### src/rtl/acc_wr_arb_if.sv
// Request/write-port bundle for acc_wr_arb: two request lanes in, one accumulator write port out.
interface acc_wr_arb_if;
    logic [4:0]  wen_vctr0_i_awa;
    logic [31:0] wdata0_i_awa;
    logic        rdy0_o_awa;
    logic [4:0]  wen_vctr1_i_awa;
    logic [31:0] wdata1_i_awa;
    logic        rdy1_o_awa;
    logic [4:0]  acc_wen_vctr_o_awa;
    logic [31:0] acc_wdata_o_awa;
    logic [15:0] pend_mask_o_awa;
    logic [15:0] stall_cnt_o_awa;
    logic        stall_clr_i_awa;

    modport slave (
        input  wen_vctr0_i_awa, wdata0_i_awa, wen_vctr1_i_awa, wdata1_i_awa, stall_clr_i_awa,
        output rdy0_o_awa, rdy1_o_awa, acc_wen_vctr_o_awa, acc_wdata_o_awa,
        output pend_mask_o_awa, stall_cnt_o_awa
    );

    modport master (
        output wen_vctr0_i_awa, wdata0_i_awa, wen_vctr1_i_awa, wdata1_i_awa, stall_clr_i_awa,
        input  rdy0_o_awa, rdy1_o_awa, acc_wen_vctr_o_awa, acc_wdata_o_awa,
        input  pend_mask_o_awa, stall_cnt_o_awa
    );
endinterface

### src/rtl/acc_wr_arb.sv
// Two-lane accumulator write arbiter: per-lane 2-entry FIFOs, round-robin grant,
// registered write port, pending-index mask and saturating stall counter.
module acc_wr_arb (
    input logic         clk_i_awa,
    input logic         rst_i_awa,
    acc_wr_arb_if.slave bus
);
    logic [4:0]  req_vctr [2];
    logic [31:0] req_data [2];
    logic [35:0] mem_q [2][2];
    logic        wr_ptr_q [2];
    logic        rd_ptr_q [2];
    logic [1:0]  cnt_q [2];
    logic [1:0]  cnt_d [2];
    logic [1:0]  req_vld, rdy, push, pop, head_vld;
    logic        rr_q, gnt_vld, gnt_lane, blocked;
    logic [35:0] head;
    logic [4:0]  out_vctr_q;
    logic [31:0] out_data_q;
    logic [15:0] stall_q, stall_d, pend;

    assign req_vctr[0] = bus.wen_vctr0_i_awa;
    assign req_vctr[1] = bus.wen_vctr1_i_awa;
    assign req_data[0] = bus.wdata0_i_awa;
    assign req_data[1] = bus.wdata1_i_awa;
    assign req_vld     = {req_vctr[1][4], req_vctr[0][4]};

    // Ready depends only on registered occupancy, never on this cycle's pop.
    assign rdy      = {cnt_q[1] != 2'd2, cnt_q[0] != 2'd2};
    assign head_vld = {cnt_q[1] != 2'd0, cnt_q[0] != 2'd0};
    assign push     = req_vld & rdy;
    assign blocked  = |(req_vld & ~rdy);

    always_comb begin
        gnt_vld  = |head_vld;
        gnt_lane = (&head_vld) ? rr_q : head_vld[1];
        pop      = {gnt_vld & gnt_lane, gnt_vld & ~gnt_lane};
        head     = mem_q[gnt_lane][rd_ptr_q[gnt_lane]];
        for (int l = 0; l < 2; l++) begin
            cnt_d[l] = cnt_q[l] + {1'b0, push[l]} - {1'b0, pop[l]};
        end
        if (bus.stall_clr_i_awa) begin
            stall_d = 16'h0;
        end else if (blocked && stall_q != 16'hFFFF) begin
            stall_d = stall_q + 16'd1;
        end else begin
            stall_d = stall_q;
        end
    end

    always_comb begin
        pend = 16'h0;
        for (int l = 0; l < 2; l++) begin
            for (int s = 0; s < 2; s++) begin
                if (cnt_q[l] == 2'd2 || (cnt_q[l] == 2'd1 && rd_ptr_q[l] == s[0])) begin
                    pend[mem_q[l][s][35:32]] = 1'b1;
                end
            end
        end
        if (out_vctr_q[4]) begin
            pend[out_vctr_q[3:0]] = 1'b1;
        end
    end

    // Storage needs no reset: occupancy alone decides which slots are meaningful.
    always_ff @(posedge clk_i_awa) begin
        for (int l = 0; l < 2; l++) begin
            if (push[l]) begin
                mem_q[l][wr_ptr_q[l]] <= {req_vctr[l][3:0], req_data[l]};
            end
        end
    end

    always_ff @(posedge clk_i_awa) begin
        if (rst_i_awa) begin
            for (int l = 0; l < 2; l++) begin
                wr_ptr_q[l] <= 1'b0;
                rd_ptr_q[l] <= 1'b0;
                cnt_q[l]    <= 2'd0;
            end
            rr_q       <= 1'b0;
            out_vctr_q <= 5'h0;
            out_data_q <= 32'h0;
            stall_q    <= 16'h0;
        end else begin
            for (int l = 0; l < 2; l++) begin
                wr_ptr_q[l] <= wr_ptr_q[l] ^ push[l];
                rd_ptr_q[l] <= rd_ptr_q[l] ^ pop[l];
                cnt_q[l]    <= cnt_d[l];
            end
            if (gnt_vld) begin
                rr_q       <= ~gnt_lane;
                out_data_q <= head[31:0];
            end
            out_vctr_q <= gnt_vld ? {1'b1, head[35:32]} : 5'h0;
            stall_q    <= stall_d;
        end
    end

    assign bus.rdy0_o_awa         = rdy[0];
    assign bus.rdy1_o_awa         = rdy[1];
    assign bus.acc_wen_vctr_o_awa = out_vctr_q;
    assign bus.acc_wdata_o_awa    = out_data_q;
    assign bus.pend_mask_o_awa    = pend;
    assign bus.stall_cnt_o_awa    = stall_q;
endmodule

### src/flat_wrapper.sv
// flat-port wrapper written by rule: the top's interface ports become plain ports
module acc_wr_arb_flat 
  (clk_i_awa, rst_i_awa, bus_wen_vctr0_i_awa, bus_wdata0_i_awa, bus_wen_vctr1_i_awa, bus_wdata1_i_awa, bus_stall_clr_i_awa, bus_rdy0_o_awa, bus_rdy1_o_awa, bus_acc_wen_vctr_o_awa, bus_acc_wdata_o_awa, bus_pend_mask_o_awa, bus_stall_cnt_o_awa);
  acc_wr_arb_if bus_i ();
  input logic clk_i_awa;
  input logic rst_i_awa;
  input wire logic [$bits(bus_i.wen_vctr0_i_awa)-1:0] bus_wen_vctr0_i_awa;
  input wire logic [$bits(bus_i.wdata0_i_awa)-1:0] bus_wdata0_i_awa;
  input wire logic [$bits(bus_i.wen_vctr1_i_awa)-1:0] bus_wen_vctr1_i_awa;
  input wire logic [$bits(bus_i.wdata1_i_awa)-1:0] bus_wdata1_i_awa;
  input wire logic [$bits(bus_i.stall_clr_i_awa)-1:0] bus_stall_clr_i_awa;
  output wire logic [$bits(bus_i.rdy0_o_awa)-1:0] bus_rdy0_o_awa;
  output wire logic [$bits(bus_i.rdy1_o_awa)-1:0] bus_rdy1_o_awa;
  output wire logic [$bits(bus_i.acc_wen_vctr_o_awa)-1:0] bus_acc_wen_vctr_o_awa;
  output wire logic [$bits(bus_i.acc_wdata_o_awa)-1:0] bus_acc_wdata_o_awa;
  output wire logic [$bits(bus_i.pend_mask_o_awa)-1:0] bus_pend_mask_o_awa;
  output wire logic [$bits(bus_i.stall_cnt_o_awa)-1:0] bus_stall_cnt_o_awa;
  assign bus_i.wen_vctr0_i_awa = bus_wen_vctr0_i_awa;
  assign bus_i.wdata0_i_awa = bus_wdata0_i_awa;
  assign bus_i.wen_vctr1_i_awa = bus_wen_vctr1_i_awa;
  assign bus_i.wdata1_i_awa = bus_wdata1_i_awa;
  assign bus_i.stall_clr_i_awa = bus_stall_clr_i_awa;
  assign bus_rdy0_o_awa = bus_i.rdy0_o_awa;
  assign bus_rdy1_o_awa = bus_i.rdy1_o_awa;
  assign bus_acc_wen_vctr_o_awa = bus_i.acc_wen_vctr_o_awa;
  assign bus_acc_wdata_o_awa = bus_i.acc_wdata_o_awa;
  assign bus_pend_mask_o_awa = bus_i.pend_mask_o_awa;
  assign bus_stall_cnt_o_awa = bus_i.stall_cnt_o_awa;
  acc_wr_arb u_core (.clk_i_awa(clk_i_awa), .rst_i_awa(rst_i_awa), .bus(bus_i));
endmodule
### config.mk
export PLATFORM = asap7
export DESIGN_NAME = acc_wr_arb_flat
export DESIGN_NICKNAME = d
export VERILOG_FILES = /design/src/rtl/acc_wr_arb_if.sv /design/src/rtl/acc_wr_arb.sv /design/src/flat_wrapper.sv
export SDC_FILE = /design/constraint.sdc
export NUM_CORES = 1
export LEC_CHECK = 0
export BUFFER_PORTS_ARGS = -buffer_cell BUFx2_ASAP7_75t_R
export CORE_UTILIZATION = 58
export CORNER = BC
export CTS_CLUSTER_SIZE = 25
export DETAILED_ROUTE_END_ITERATION = 16
export GPL_TIMING_DRIVEN = 0
export PLACE_DENSITY = 0.89
export SYNTH_ARGS = -nofsm -noshare
export SYNTH_HDL_FRONTEND = slang
export SYNTH_SLANG_ARGS = --single-unit
### constraint.sdc
# times in ps, capacitances in fF
create_clock -name clk_i_awa -period 250 [get_ports clk_i_awa]
set_input_delay 0 -clock clk_i_awa [delete_from_list [all_inputs] [get_ports clk_i_awa]]
set_output_delay 0 -clock clk_i_awa [all_outputs]
set_load 1 [all_outputs]
==> impl_metrics.toml <==
[clock_tree]
cts_root_buffer = "BUFx4"
clockBufferDepth = 3
cts_num_sinks = 206
cts-htree-levels = 1
clock_latency_ps = 73
path_clk_slew_ps = 13
numCtsBuffers = 24
cts_tree = "done"

[cells_and_area]
stdcell_count = 1896
drive_gt1_frac = 0.506
antenna_cells = 0
nets = 1843
area_growth_pct = 41.4

[logic_synthesis]
synth_top_area_share = 0.431
syn_area_per_cell_um2 = 0.127
synth_nets = 1178
synth_top_cell_by_area = "DFFHQNx1"
ys_seq_area_frac = 0.431
synth_cell_type_count = 37
syn_area_um2 = 139
ys_ff_latch = 206
synth.area.top_cells = "DFFHQNx1 43%, AO21x1 14%, NOR2x1 9.2%, NAND2x1 6.5%, AND2x2 5.0%"
yosysWarnings = 1
syn-instance-count = 1101

[sta]
fin_worst_skew_ps = 6.45
worst_slack_ps = -3.44
period_share = 1.01
slew_violations = 0
holdWs_ps = 1.71
fmax_mhz = 3950
worstMarginPinSlew_ps = 53.3
slew_headroom = 0.833
fin_crit_ps = 253
final_hold_viol_count = 0
setup-violations-final = 4
rsz0062_at_grt = "yes"

[global_route]
grt-ovfl-total = 0
top_usage_layer = "M2"
grtUsagem2 = 0.313
use_m4 = 0.0357
grt_pass1_vias = 11400
grt_pass1_wl_um = 5650
grtUsageTotal = 0.142
m3_usage = 0.301
grt_max_degree = 13

[power_and_ir_drop]
powerDensity_nw_per_um2 = 21300
power_leakage_nw = 125
peakVddDrop_mv = 9.28
p_total_mw = 4.20

[worst_setup_path]
worst_ep_required_time_ps = 250
critical_path.slowest_cell = "DFFHQNx2"
critPathKind = "reg2out"
path_max_fanout = 8
critPathLaunchType = "register"
worst-endpoint-arrival_ps = 253
slowest_delay_ps = 46
crit_chain = "INVx2 > AND2x4 > BUFx6f > OA211x2 > AO222x2 > AO221x1 > BUFx3"
crit_path_start = "u_core.cnt_q[0][1]"
r2r_start = "u_core.cnt_q[0][3]"
worstSetupEndpointType = "output pin"

[placed_design]
place.gp.congestion = 0.607
portBuffers = 145
dp.cells = 1360
hpwl_um = 2280
dp_slack_ps = 42.9

[floorplan]
die_w_um = 17.5
fp-row-count = 57
io_pins = 148
die_h_um = 17.5
core_area_um2 = 238
dieArea_um2 = 306
initial_utilization = 0.586

[drt]
drt-pass1-iter-count = 6
drc_errors = 0
wire_per_inst_um = 2.37
drt_wl_total_um = 4490
routed_via_density = 7.43
via_count = 14100
ant_nets = 0
drt_first_iter_violations = 365

[flow_run]
drv_cap = 0

[outcome]
status = "complete, but fails checks"
violations = "setup timing"

[worst_hold_path]
hold_start = "bus_wdata0_i_awa[23]"
hold_class = "in2reg"
-- logic make-up (layout without fill, tap and decap cells) --
kind of cell,after synthesis,count (layout),share of synthesized area
simple gates,400,401,0.256
compound gates,331,331,0.233
xor+xnor,7,7,0.00806
flops,206,206,0.431
buf+inv,157,837,0.0715
-- Yosys cell counts (all sizes together) --
cell / number
AO33: 2
OA21: 7
INV: 87
AO222: 5
OAI21: 8
NOR2: 147
OR3: 19
OA211: 21
AOI21: 4
OA33: 1
AND3: 27
XNOR2: 7
AND2: 80
AO21: 224
OR2: 7
NAND2: 105
DFFHQN: 206
AO221: 3
OR5: 7
AOI22: 1
AO32: 55
AND4: 2
NAND3: 1
BUF: 70
OR4: 5
-- final cells by class --
| cell class | instances | area (µm²) |
|---|---|---|
| Buffer | 70 | 6.25 |
| Clock buffer | 41 | 6.49 |
| Clock inverter | 1 | 0.0729 |
| Fill cell | 875 | 40.8 |
| Inverter | 87 | 4.05 |
| Multi-Input combinational cell | 739 | 69.7 |
| Sequential cell | 206 | 60.1 |
| Tap cell | 114 | 3.32 |
| Timing Repair Buffer | 638 | 46.9 |
-- layout by cell type (no fill, tap or decap), types with 8 or more instances in the layout --
cell and n:
AND2x2 78, AND3x1 24, AO21x1 224, AO32x1 55, BUFx2 662, BUFx3 37
BUFx4f 10, BUFx6f 10, BUFx8 21, DFFHQNx1 204, INVx1 78, NAND2x1 104
NOR2x1 147, OA211x2 21, OAI21x1 8, OR3x1 15
-- worst max-delay path, delay by kind of cell (launching register included) --
family                 cells  cell delay, ps
DFF                        1              46
and+or+nand+nor            1              16
buffers and inverters      3              37
AOI/OAI and AO/OA          3              79
-- sequential cells by signal (all words and copies together) (netlist names) --
signal and flops:
u_core.mem_q 144, u_core.bus.acc_wdata_o_awa 32, u_core.bus.stall_cnt_o_awa 16, u_core.bus.acc_wen_vctr_o_awa 5, u_core.cnt_q 4, u_core.rd_ptr_q 2, u_core.wr_ptr_q 2, u_core.rr_q 1
-- metal layers --
metal / wire, µm / share of wire
M5: 251 / 0.056
M7: 0 / 0
M4: 629 / 0.14
M6: 0 / 0
M2: 1290 / 0.29
M3: 2310 / 0.52
-- final timing paths --
kind,to,slack [ps],cells after the start
max reg2reg,u_core.mem_q[1][16],25,11
min,u_core.mem_q[0][23],2,7
min reg2reg,u_core.bus.stall_cnt_o_awa[15],40,1
max,bus_pend_mask_o_awa[15],-3,7
-- report_power, final --
part | leakage (nW) | internal, mW | switching, mW | total [mW]
clock | 5.63 | 0.658 | 0.474 | 1.13
combinational | 86.7 | 0.699 | 0.605 | 1.30
sequential | 32.5 | 1.59 | 0.180 | 1.77
total | 125 | 2.94 | 1.26 | 4.20
-- timing repair --
action | 4_1_cts | 5_1_grt
setup buffers | 13 | 5
hold buffers | 286 | 189
endpoints found under the hold margin | 177 | 98
resized for setup | 25 | 8
pin swaps | 5 | 21
setup endpoints to repair | 16 | 15
gates cloned | 0 | 1
-- through the flow --
stage	utilization	instance area [µm²]	setup TNS [ps]
finish	0.829	197	-8.81
CTS	0.768	182	0
global route	0.829	197	-63.1
detailed placement	0.644	153	0
floorplan	-	139	0
global placement	0.644	153	0
Note: power is estimated with default switching activity, not from simulation.
